**config.mk**
```make
export PLATFORM = ihp-sg13g2
export DESIGN_NAME = mem_pipe_reg
export DESIGN_NICKNAME = d
export VERILOG_FILES = /design/src/rtl/mem_pipe_reg.sv
export SDC_FILE = /design/constraint.sdc
export NUM_CORES = 1
export LEC_CHECK = 0
export ABC_CLOCK_PERIOD_IN_PS = 2100
export BUFFER_PORTS_ARGS = -buffer_cell sg13g2_buf_2
export CAP_MARGIN = 20
export CORE_MARGIN = 35
export CORE_UTILIZATION = 45
export DETAILED_ROUTE_END_ITERATION = 8
export GPL_TIMING_DRIVEN = 0
export PLACE_DENSITY = 0.68
export SYNTH_ARGS = -nofsm -noshare
export SYNTH_HDL_FRONTEND = slang
export SYNTH_SLANG_ARGS = --single-unit
```
**constraint.sdc**
```tcl
create_clock -name clk -period 2.1 [get_ports clk]
set_clock_uncertainty 0.2 [all_clocks]
set_input_delay 0.21 -clock clk [delete_from_list [all_inputs] [get_ports clk]]
set_output_delay 0.21 -clock clk [all_outputs]
set_load 0.01 [all_outputs]
```
**src/rtl/mem_pipe_reg.sv**
```systemverilog
// EX->MEM pipeline register with valid/ready handshake, optional 2-entry skid
// buffer, and load-use hazard detection for two decode-stage source queries.
module mem_pipe_reg #(
    parameter int DATA_W = 32,
    parameter int RD_W   = 5,
    parameter int SKID   = 1
) (
    input  logic              clk,
    input  logic              rst,
    input  logic              flush,
    input  logic              in_valid,
    output logic              in_ready,
    input  logic [RD_W-1:0]   in_rd,
    input  logic [DATA_W-1:0] in_data,
    input  logic [2:0]        in_ld_type,
    output logic              out_valid,
    input  logic              out_ready,
    output logic [RD_W-1:0]   out_rd,
    output logic [DATA_W-1:0] out_data,
    output logic [2:0]        out_ld_type,
    output logic              out_load,
    output logic [1:0]        occupancy,
    input  logic [RD_W-1:0]   q_rs1,
    input  logic [RD_W-1:0]   q_rs2,
    output logic              haz_rs1,
    output logic              haz_rs2
);

    function automatic logic [2:0] sanitize_ld(input logic [2:0] t);
        return (t > 3'd5) ? 3'd0 : t;
    endfunction

    function automatic logic is_load(input logic [2:0] t);
        return (t != 3'd0) && (t <= 3'd5);
    endfunction

    // Head entry (_p0) and skid entry (_p1) state
    logic              vld_p0, vld_p1;
    logic [RD_W-1:0]   rd_p0, rd_p1;
    logic [DATA_W-1:0] data_p0, data_p1;
    logic [2:0]        ld_p0, ld_p1;
    logic              ready_r;

    logic              vld_p0_n, vld_p1_n;
    logic [RD_W-1:0]   rd_p0_n, rd_p1_n;
    logic [DATA_W-1:0] data_p0_n, data_p1_n;
    logic [2:0]        ld_p0_n, ld_p1_n;

    logic accept, pop;

    assign in_ready = (SKID != 0) ? (ready_r && !rst) : (!rst && (!vld_p0 || out_ready));
    assign accept   = in_valid && in_ready;
    assign pop      = vld_p0 && out_ready;

    always_comb begin
        vld_p0_n  = vld_p0;
        rd_p0_n   = rd_p0;
        data_p0_n = data_p0;
        ld_p0_n   = ld_p0;
        vld_p1_n  = vld_p1;
        rd_p1_n   = rd_p1;
        data_p1_n = data_p1;
        ld_p1_n   = ld_p1;
        if (SKID != 0) begin
            if (vld_p1) begin
                // in_ready is low whenever the skid entry is full, so only a move can happen
                if (pop) begin
                    vld_p0_n  = 1'b1;
                    rd_p0_n   = rd_p1;
                    data_p0_n = data_p1;
                    ld_p0_n   = ld_p1;
                    vld_p1_n  = 1'b0;
                    rd_p1_n   = '0;
                    data_p1_n = '0;
                    ld_p1_n   = '0;
                end
            end else if (accept) begin
                if (!vld_p0 || pop) begin
                    vld_p0_n  = 1'b1;
                    rd_p0_n   = in_rd;
                    data_p0_n = in_data;
                    ld_p0_n   = sanitize_ld(in_ld_type);
                end else begin
                    vld_p1_n  = 1'b1;
                    rd_p1_n   = in_rd;
                    data_p1_n = in_data;
                    ld_p1_n   = sanitize_ld(in_ld_type);
                end
            end else if (pop) begin
                vld_p0_n = 1'b0;
            end
        end else begin
            if (accept) begin
                vld_p0_n  = 1'b1;
                rd_p0_n   = in_rd;
                data_p0_n = in_data;
                ld_p0_n   = sanitize_ld(in_ld_type);
            end else if (pop) begin
                vld_p0_n = 1'b0;
            end
        end
    end

    always_ff @(posedge clk) begin
        if (rst || flush) begin
            vld_p0  <= 1'b0;
            rd_p0   <= '0;
            data_p0 <= '0;
            ld_p0   <= '0;
            vld_p1  <= 1'b0;
            rd_p1   <= '0;
            data_p1 <= '0;
            ld_p1   <= '0;
            ready_r <= 1'b1;
        end else begin
            vld_p0  <= vld_p0_n;
            rd_p0   <= rd_p0_n;
            data_p0 <= data_p0_n;
            ld_p0   <= ld_p0_n;
            vld_p1  <= vld_p1_n;
            rd_p1   <= rd_p1_n;
            data_p1 <= data_p1_n;
            ld_p1   <= ld_p1_n;
            ready_r <= !vld_p1_n;
        end
    end

    assign out_valid   = vld_p0;
    assign out_rd      = vld_p0 ? rd_p0 : '0;
    assign out_data    = vld_p0 ? data_p0 : '0;
    assign out_ld_type = vld_p0 ? ld_p0 : 3'd0;
    assign out_load    = vld_p0 && is_load(ld_p0);
    assign occupancy   = {1'b0, vld_p0} + {1'b0, vld_p1};

    // A load targeting x0 never blocks decode, hence the q_rsN != 0 guard
    assign haz_rs1 = (q_rs1 != '0) &&
                     ((out_load && (rd_p0 == q_rs1)) ||
                      (vld_p1 && is_load(ld_p1) && (rd_p1 == q_rs1)));
    assign haz_rs2 = (q_rs2 != '0) &&
                     ((out_load && (rd_p0 == q_rs2)) ||
                      (vld_p1 && is_load(ld_p1) && (rd_p1 == q_rs2)));

endmodule

```
==> results.md, run 1 <==
* Clock Latency Late Sink at 0.34 ns
* Initial Util at 46.2%
* Placed Area at 0.0101 mm²
* DRC violations left at 0
* Pins over their fanout limit at 1
* CP Launch Type: register
* IO buf count at 101
* FP Rows at 35
* Area Overhead vs Synth at 35.5%
* Worst vdd ir at 0.00555 V
* Mux cell area share after synthesis at 8.11%
* Failing checks: fanout limit
* Pins Over Slew Limit at 0
* Slowest stage delay, CP at 0.22 ns
* Antenna fix cells at 0
* Max-cap viol count at 0
* Total Wirelength at 21.1 mm
* Starting DRT DRC Count at 194
* Relative slew slack at 83.6%
* Register area share after synthesis at 49.1%
* Clock root cell: buf_4
* Htree depth at 4
* Count leader, synth: nor3_1
* Most used cell, CP: buf_1
* Worst slew pin tran at 0.410 ns
* RSZ-0062 raised after global routing: no
* Largest cells by area after synthesis: dfrbpq_1, nor3_1, mux2_1
* Arr. time, crit path at 1.54 ns
* Largest net degree at the start of global routing at 17
* Critical Path Sink Type: primary output
* Mapped cell area at 0.00828 mm²
* Final setup viols at 0
* Pwr/cell area at 311 mW/mm²
* Design area at 0.0112 mm²
* Xor/xnor cell area share of the yosys netlist at 3.68%
* Grt total ovfl at 0
* TritonCTS clock tree: built
* Post-synth top area share at 49.1%
* Hold Violations, Final at 0
* Static leakage at 482 nW
* Crit path max-delay cell type: buf_1
* Vias per cell at 5.38
* DRT Pass-1 Iters at 4
* Number of global-route vias before repair at 4656
* Total number of vias at 4365
* HP Class: input pin to register
* Antenna violations before repair at 0
* Final period util at 92.7%
* Compound-cell area share of the yosys netlist at 9.95%
* Worst path buffer plus inverter count at 6
* ANT nets after route at 0
* Synth warn at 1
* Buffer depth of the longest clock path at 2
* Die Area at 0.0423 mm²
* Minimum hold slack at 0.0198 ns
* First-pass GRT wire length at 31.9 mm
* Worst Path Max Fanout at 8
* Simple-gate share of the synthesized area at 21.1%
* Post-DP HPWL at 16.9 mm
* Routed WL per cell at 26.0 µm
* Cells after Synth at 518
* Synth top cells by count: nor3_1, dfrbpq_1, inv_1
* TNS Setup at 0 ns
* Core area at 0.0179 mm²
* GRT Util Overall at 6.67%
* Synth cell types at 26
* Status: finished, violations left
* Die Y at 206 µm
* Main synth FF type: dfrbpq_1
* Main combinational cell family by area after synthesis: simple AND/OR/NAND/NOR gates
* N_taps at 0
* Clock sink total at 83
* Maximum clock rate at 513 MHz
* Critical Path RT at 1.69 ns
* Dpl ws at 0.270 ns
* Total chip power at 3.50 mW
* CP delay by family, top: buffers and inverters
* Synth Register Bits at 83
* Ports at 102
* Layout cell share with drive strength beyond 1 at 16.6%
* Setup ws final at 0.152 ns
* Die W at 206 µm
* Num CTS Buffers at 17
* Kind of critical path: register to primary output
* Nets@finish at 855
* Avg Synthesized Cell Area at 16.0 µm²
* Clock transition at path regs at 0.04 ns
* Cells along the critical path: buf_2 -> buf_4 -> buf_1 -> buf_1 -> buf_1 -> xor2_1 -> buf_2
* Yosys top cell by area: dfrbpq_1
* Fin crit period at 1.95 ns
* Routability cong. at 0.540
## per-stage QoR
step / std cells / utilization (%)
floorplan: 600 / -
global placement: 701 / 54.7
detailed placement: 739 / 56.2
CTS: 811 / 62.6
global route: 811 / 62.7
finish: 811 / 62.7
## placed cells by master (no fill, tap or decap), types with 37 or more instances in the layout
| master | netlist | layout |
|---|---|---|
| dlygate4sd3_1 | 0 | 42 |
| dfrbpq_1 | 83 | 83 |
| buf_1 | 30 | 68 |
| tiehi | 1 | 83 |
| and2_1 | 44 | 44 |
| mux2_1 | 37 | 37 |
| nor3_1 | 87 | 86 |
| inv_1 | 45 | 58 |
| o21ai_1 | 44 | 44 |
| buf_2 | 7 | 108 |
| nand2_1 | 44 | 44 |
| a21oi_1 | 43 | 43 |
## what timing repair did
item,in CTS,in global routing
hold buffers,42,0
resized for setup,0,1
setup buffers,0,0
endpoints found under the setup margin,0,1
endpoints found under the hold margin,66,0
## layer usage
layer / share of wire, % / vias to the layer above / global-route usage [%] / wire length, µm
Metal5: 0 / - / 0 / 0
Metal2: 55 / 1992 / 16.9 / 11600
Metal4: 1.9 / 0 / 0 / 394
Metal1: - / 2286 / - / -
Metal3: 43 / 87 / 10.4 / 9100
## flip-flops by register name (all words and copies together), names as in the netlist
register and flops:
data_p1 32, data_p0 32, out_valid 1, rd_p0 5, vld_p1 1, rd_p1 5
ld_p0 3, ready_r 1, ld_p1 3
## worst register-to-register path: stages, from the launching register on
cell,delay [ns]
dfrbpq_1,0.19
buf_4,0.10
buf_1,0.18
nand2b_2,0.12
nor4_2,0.37
buf_8,0.18
buf_1,0.20
nand3b_1,0.15
o21ai_1,0.06
## path summary, 6_finish.rpt
path	from	endpoint	depth (start not counted)	slack, ns
setup / recovery	vld_p1	occupancy[0]	7	0.15
hold reg to reg	data_p0[30]	data_p0[30]	2	0.09
setup reg to reg	out_valid	ld_p1[2]	8	0.22
hold / removal	rst	data_p0[15]	4	0.02
## logic make-up (layout without fill, tap and decap cells)
logic type             Yosys count  in the layout
AO/OA/AOI/OAI                   90             90
XOR/XNOR                        21             21
buffers and inverters           89            300
flip-flops                      83             83
multiplexers                    37             37
other                            1             83
AND/OR/NAND/NOR                197            197
## layout make-up
cell class | instances | area (µm²)
Fill cell | 955 | 6680
Inverter | 45 | 245
Clock buffer | 17 | 392
Multi-Input combinational cell | 345 | 3550
Sequential cell | 83 | 4070
Clock inverter | 13 | 70.8
Tie cell | 83 | 602
Timing Repair Buffer | 181 | 1880
Buffer | 44 | 419
## power breakdown
group	switching [mW]	total [mW]	internal, mW
registers	0.0105	2.18	2.17
logic	0.139	0.280	0.141
clock network	0.444	1.04	0.593
total	0.594	3.50	2.90
Power figures use the tool's default switching activity.
==> inputs of run 2 (changes only) <==
--- a/config.mk
+++ b/config.mk
@@ -10,6 +10,7 @@
 export CAP_MARGIN = 20
 export CORE_MARGIN = 35
 export CORE_UTILIZATION = 45
+export CTS_BUF_LIST = sg13g2_buf_8
 export DETAILED_ROUTE_END_ITERATION = 8
 export GPL_TIMING_DRIVEN = 0
 export PLACE_DENSITY = 0.68
==> constraint.sdc (replaced) <==
create_clock -name clk -period 2.1 [get_ports clk]
set_clock_uncertainty 0.2 [all_clocks]
set_input_delay 0.21 -clock clk [delete_from_list [all_inputs] [get_ports clk]]
set_output_delay 0.21 -clock clk [all_outputs]
set_load 0.02 [all_outputs]
==> run 2 against run 1 <==
The run still ends with fanout limit unresolved. Power grew 0.33%. Global-route usage about the same. Core utilization shrank 0.26 points. Final cell count shrank 0.37%. Worst setup slack gained 0.073 ns. Via count grew 0.23%. Critical endpoint is now haz_rs1.
==> results.md, run 2 (synthesis results as in run 1) <==
* RR Startpoint: out_valid
* Number of global-route vias before repair at 4644 (-0.26%)
* Routed WL per cell at 25.9 µm (-0.32%)
* Clock transition at path regs at 0.03 ns (about the same)
* Dpl ws at 0.270 ns (unchanged)
* TNS Setup at 0 ns (unchanged)
* Crit path max-delay cell type: nor3_1
* HP Class: input pin to register
* Ports at 102 (unchanged)
* Resized cells post-CTS at 0 (unchanged)
* CTS Hold Bufs at 39 (-7.1%)
* Setup ws final at 0.225 ns (+0.0730 ns)
* Fin crit period at 1.87 ns (-0.0730 ns)
* R2R cell count at 8 (unchanged)
* Hold Path Cell Cnt at 4 (unchanged)
* Routability cong. at 0.540 (unchanged)
* Pins Over Slew Limit at 0 (unchanged)
* Failing checks: fanout limit
* First-pass GRT wire length at 31.8 mm (-0.39%)
* Final period util at 89.3% (-3.5 points)
* Hold Violations, Final at 0 (unchanged)
* Area Overhead vs Synth at 35.0%
* ANT nets after route at 0 (unchanged)
* Final setup viols at 0 (unchanged)
* Kind of critical path: register to primary output
* DRT Pass-1 Iters at 4 (unchanged)
* Htree depth at 4 (unchanged)
* Core area at 0.0179 mm² (unchanged)
* Clock Latency Late Sink at 0.23 ns (-0.11 ns)
* Post-CTS Setup Inserts at 0 (unchanged)
* Relative slew slack at 84.1% (+0.47 points)
* Worst path buffer plus inverter count at 4 (-2)
* Starting DRT DRC Count at 176 (-9.3%)
* Slowest stage delay, CP at 0.24 ns (+0.02 ns)
* Clock sink total at 83 (unchanged)
* IO buf count at 101 (unchanged)
* Pwr/cell area at 314 mW/mm² (+0.75%)
* Worst slew pin tran at 0.398 ns (-0.0118 ns)
* Buffer depth of the longest clock path at 2 (unchanged)
* Critical path origin: out_valid
* Cells along the critical path: buf_4 -> buf_1 -> inv_1 -> nor3_1 -> nand4_1 -> a22oi_1 -> buf_2
* TritonCTS clock tree: built
* Layout cell share with drive strength beyond 1 at 16.6% (-0.062 points)
* Die Area at 0.0423 mm² (unchanged)
* CP Depth at 7 (unchanged)
* Static leakage at 484 nW (+0.47%)
* Maximum clock rate at 533 MHz (+3.9%)
* Critical Path Sink Type: primary output
* Num CTS Buffers at 17 (unchanged)
* Clock root cell: buf_8
* Largest net degree at the start of global routing at 17 (unchanged)
* Worst vdd ir at 0.00592 V (+6.7%)
* Critical Path RT at 1.69 ns (about the same)
* Total number of vias at 4375 (+0.23%)
* Antenna fix cells at 0 (unchanged)
* Arr. time, crit path at 1.46 ns (-0.08 ns)
* Max-cap viol count at 0 (unchanged)
* Grt total ovfl at 0 (unchanged)
* CP Launch Type: register
* Final core utilization at 62.4% (-0.26 points)
* Die W at 206 µm (unchanged)
* Die Y at 206 µm (unchanged)
* Pins over their fanout limit at 1 (unchanged)
* Vias per cell at 5.41 (+0.60%)
* Worst Path Max Fanout at 8 (unchanged)
* FP Rows at 35 (unchanged)
* Min-delay src: out_ready
* DRC violations left at 0 (unchanged)
* Post-DP HPWL at 16.9 mm (unchanged)
* N_taps at 0 (unchanged)
* Commonest non-fill, non-tap cell in the layout: buf_2
* RSZ-0062 raised after global routing: no
* Top flop regs: data_p0 (32), data_p1 (32)
* CP delay by family, top: buffers and inverters
* Nets@finish at 852 (-0.35%)
* Antenna violations before repair at 0 (unchanged)
* Status: finished, violations left
* Initial Util at 46.2% (unchanged)
* # fillers at 959 (+0.42%)
* Total Wirelength at 20.9 mm (-0.69%)
* Commonest cells after routing, fill and taps aside: buf_2, nor3_1, dfrbpq_1, tiehi, buf_1
* GRT Util Overall at 6.64% (-0.027 points)
[run 2: changes by cell type in the layout (fill, tap and decap cells not counted), sizes merged]
cell / delta
dlygate4sd3: -3
[run 2: tightest hold or removal path: stages]
cell and delay (ns):
buf_2 0.07, a21oi_1 0.06, o21ai_1 0.06, inv_1 0.03
[run 2: power by group]
part | switching [mW] | internal [mW]
Sequential | 0.0105 | 2.17
Clock | 0.440 | 0.608
Combinational | 0.140 | 0.138
[run 2: final cells by class]
cell class	instances	area, µm²	area share, %
Sequential cell	83	4070	36.4
Multi-Input combinational cell	345	3540	31.7
Inverter	45	245	2.19
Buffer	44	419	3.75
Timing Repair Buffer	178	1830	16.4
Clock inverter	13	70.8	0.633
Clock buffer	17	401	3.59
Tie cell	83	602	5.39
[run 2: final timing paths]
| check | to | slack [ns] |
|---|---|---|
| max | haz_rs1 | 0.23 |
| min | vld_p1 | 0.05 |
| max reg2reg | ld_p1[2] | 0.24 |
| min reg2reg | data_p0[30] | 0.09 |
[run 2: metrics by stage]
| stage | std cells | total power, mW | area, µm² | hold slack, ns |
|---|---|---|---|---|
| after floorplan | 600 | 2.33 | 8880 | 0.0689 |
| after global placement | 701 | 2.41 | 9790 | 0.0797 |
| after detailed placement | 739 | 2.43 | 10100 | 0.0830 |
| after CTS | 808 | 3.53 | 11200 | 0.0319 |
| after global routing | 808 | 3.62 | 11200 | 0.0378 |
| final | 808 | 3.51 | 11200 | 0.0490 |
[run 2: layer usage]
| metal | routed length, µm | share of wire, % | GRT usage, % |
|---|---|---|---|
| Metal5 | 3 | 0.014 | 0 |
| Metal3 | 9080 | 43 | 10.5 |
| Metal4 | 337 | 1.6 | 0 |
| Metal2 | 11500 | 55 | 16.7 |
==> inputs of run 3 (changes only) <==
--- a/config.mk
+++ b/config.mk
@@ -14,6 +14,7 @@
 export DETAILED_ROUTE_END_ITERATION = 8
 export GPL_TIMING_DRIVEN = 0
 export PLACE_DENSITY = 0.68
+export SETUP_SLACK_MARGIN = 0.4
 export SYNTH_ARGS = -nofsm -noshare
 export SYNTH_HDL_FRONTEND = slang
 export SYNTH_SLANG_ARGS = --single-unit
==> run 3 against run 2 <==
The run still ends with fanout limit unresolved. Critical path type unchanged. Non-clock buffer count is 2 higher. Fmax is 16% higher. Register-to-register slack better by 0.29 ns. Power is 0.16% higher. Via count is 0.30% lower. Routed wire length is 0.66% higher. Cell area is 0.65% higher. Sequential power hardly changed. Global-route usage hardly changed. Core utilization is 0.41 points higher. Largest power group unchanged. Sequential cell count stayed put. Worst setup slack better by 0.26 ns.
==> results.md, run 3 (synthesis results as in run 1) <==
* # fillers at 952 (-0.73%)
* Clock sink total at 83 (unchanged)
* Grt total ovfl at 0 (unchanged)
* Static leakage at 482 nW (-0.42%)
* Hold Violations, Final at 0 (unchanged)
* Comb pwr share at 8.0% (about the same)
* Pins Over Slew Limit at 0 (unchanged)
* Final period util at 76.9% (-12 points)
* FF+latch area at 0.00407 mm² (unchanged)
* GRT Util Overall at 6.66% (+0.021 points)
* Maximum clock rate at 619 MHz (+16%)
* Cells along the critical path: buf_4 -> buf_4 -> inv_2 -> nor3_2 -> nand4_1 -> a22oi_1 -> buf_2
* Starting DRT DRC Count at 168 (-4.5%)
* Top flop regs: data_p0 (32), data_p1 (32)
* Cell Int Power at 2.92 mW (about the same)
* Total Wirelength at 21.1 mm (+0.66%)
* Kind of critical path: register to primary output
* Slowest stage delay, CP at 0.19 ns (-0.05 ns)
* RR Startpoint: out_valid
* R2R Path End: ld_p1[2]
* Pwr/cell area at 312 mW/mm² (-0.48%)
* Largest net degree at the start of global routing at 17 (unchanged)
* Sw Ratio at 16.9% (+0.11 points)
* Critical path origin: out_valid
* Clock root cell: buf_8
* DRC violations left at 0 (unchanged)
* Setup ws final at 0.486 ns (+0.260 ns)
* Nets@finish at 854 (+0.23%)
* Routed WL per cell at 26.0 µm (+0.41%)
* Core area at 0.0179 mm² (unchanged)
* Pins over their fanout limit at 1 (unchanged)
* R2R setup slack at 0.53 ns (+0.29 ns)
* Worst slew pin tran at 0.257 ns (-0.141 ns)
* DRT Pass-1 Iters at 4 (unchanged)
* RSZ-0062 raised after global routing: yes
* R2R cell count at 9 (+1)
* Die Area at 0.0423 mm² (unchanged)
* Most used cell, CP: buf_4
* FP Rows at 35 (unchanged)
* Clock Latency Late Sink at 0.23 ns (about the same)
* Worst path buffer plus inverter count at 4 (unchanged)
* Max-cap viol count at 0 (unchanged)
* Seq pwr share at 62.1% (about the same)
* Relative slew slack at 89.7% (+5.6 points)
* Clock power frac at 30.0% (about the same)
* Failing checks: fanout limit
* Num CTS Buffers at 17 (unchanged)
* Post-DP HPWL at 16.9 mm (unchanged)
* ANT nets after route at 0 (unchanged)
* CP Launch Type: register
* CP delay by family, top: buffers and inverters
* First-pass GRT wire length at 31.9 mm (+0.32%)
* Arr. time, crit path at 1.20 ns (-0.26 ns)
* Commonest cells after routing, fill and taps aside: buf_2, nor3_1, dfrbpq_1, tiehi, buf_1
* TritonCTS clock tree: built
* Multi-input logic area at 0.00355 mm² (+0.20%)
* Antenna fix cells at 0 (unchanged)
* Ports at 102 (unchanged)
* Final setup viols at 0 (unchanged)
* Total number of vias at 4362 (-0.30%)
* Buffer depth of the longest clock path at 2 (unchanged)
* Antenna violations before repair at 0 (unchanged)
* Commonest non-fill, non-tap cell in the layout: buf_2
* Vias per cell at 5.39 (-0.54%)
* Fin crit period at 1.61 ns (-0.260 ns)
* Area Overhead vs Synth at 35.8%
* Clock transition at path regs at 0.03 ns (about the same)
* Worst Path Max Fanout at 8 (unchanged)
* Routability cong. at 0.540 (unchanged)
* Initial Util at 46.2% (unchanged)
* HP Class: input pin to register
* TNS Setup at 0 ns (unchanged)
* Critical Path RT at 1.69 ns (about the same)
* Status: finished, violations left
* Min-delay src: out_ready
* Hold Path Cell Cnt at 4 (unchanged)
* Psw at 595 µW (+0.81%)
* Number of global-route vias before repair at 4642 (-0.043%)
* Die W at 206 µm (unchanged)
* IO buf count at 101 (unchanged)
* N_taps at 0 (unchanged)
* Layout cell share with drive strength beyond 1 at 18.0% (+1.4 points)
* Htree depth at 4 (unchanged)
* Critical Path Sink Type: primary output
* Crit path max-delay cell type: dfrbpq_1
* Dpl ws at 0.270 ns (unchanged)
* Worst vdd ir at 0.00412 V (-30%)
* Hold endpoint: vld_p1
* Die Y at 206 µm (unchanged)
==> run 3: through the flow <==
stage                     util, %  hold WS, ns  instances  power [mW]  cell area, µm²
after floorplan                 -       0.0689        600        2.33            8880
after global placement       54.7       0.0797        701        2.41            9790
after detailed placement     56.2       0.0830        739        2.43           10100
after CTS                    62.7       0.0319        809        3.53           11200
after global routing         62.8       0.0377        810        3.62           11200
final                        62.8       0.0527        810        3.51           11200
==> run 3: timing repair <==
| action | in CTS | in global routing |
|---|---|---|
| gates resized for setup | 6 | 8 |
| setup endpoints to repair | 62 | 39 |
| hold buffers | 39 | 0 |
| setup buffers | 1 | 1 |
| pin swaps | 1 | 2 |
| endpoints found under the hold margin | 39 | 0 |
==> run 3: worst max-delay path by stage <==
stage | to | slack (ns) | cells past startpoint
after global routing | haz_rs1 | 0.38 | 7
after global placement | data_p0[5] | 0.60 | 8
final | haz_rs1 | 0.49 | 7
after detailed placement | ld_p1[2] | 0.27 | 8
after CTS | haz_rs1 | 0.40 | 7
after floorplan | haz_rs1 | 0.61 | 5
==> run 3: area by class of cell <==
cell class                 count  share of cell area, %
timing repair buffer         180                   16.8
clock buffer                  17                   3.56
buffer                        44                   3.74
multi-input combinational    345                   31.6
clock inverter                13                  0.629
tie                           83                   5.35
inverter                      45                   2.19
sequential                    83                   36.1
==> run 3: tightest hold or removal path, stage by stage <==
cell and delay [ns]:
buf_2 0.07, a21oi_1 0.06, o21ai_1 0.07, inv_1 0.03
==> run 3: per-layer routing <==
metal	GRT usage [%]	wire length, µm	vias to the layer above
Metal5	0	0	-
Metal4	0	450	0
Metal3	10.5	9190	81
Metal2	16.8	11400	1993
Metal1	-	-	2288
==> run 3: power groups by stage <==
stage                     clock (mW)  combinational (mW)  sequential [mW]
after floorplan                    0               0.134             2.20
after global placement             0               0.210             2.20
after detailed placement           0               0.228             2.20
after CTS                       1.07               0.275             2.18
after global routing            1.13               0.308             2.18
final                           1.05               0.280             2.18
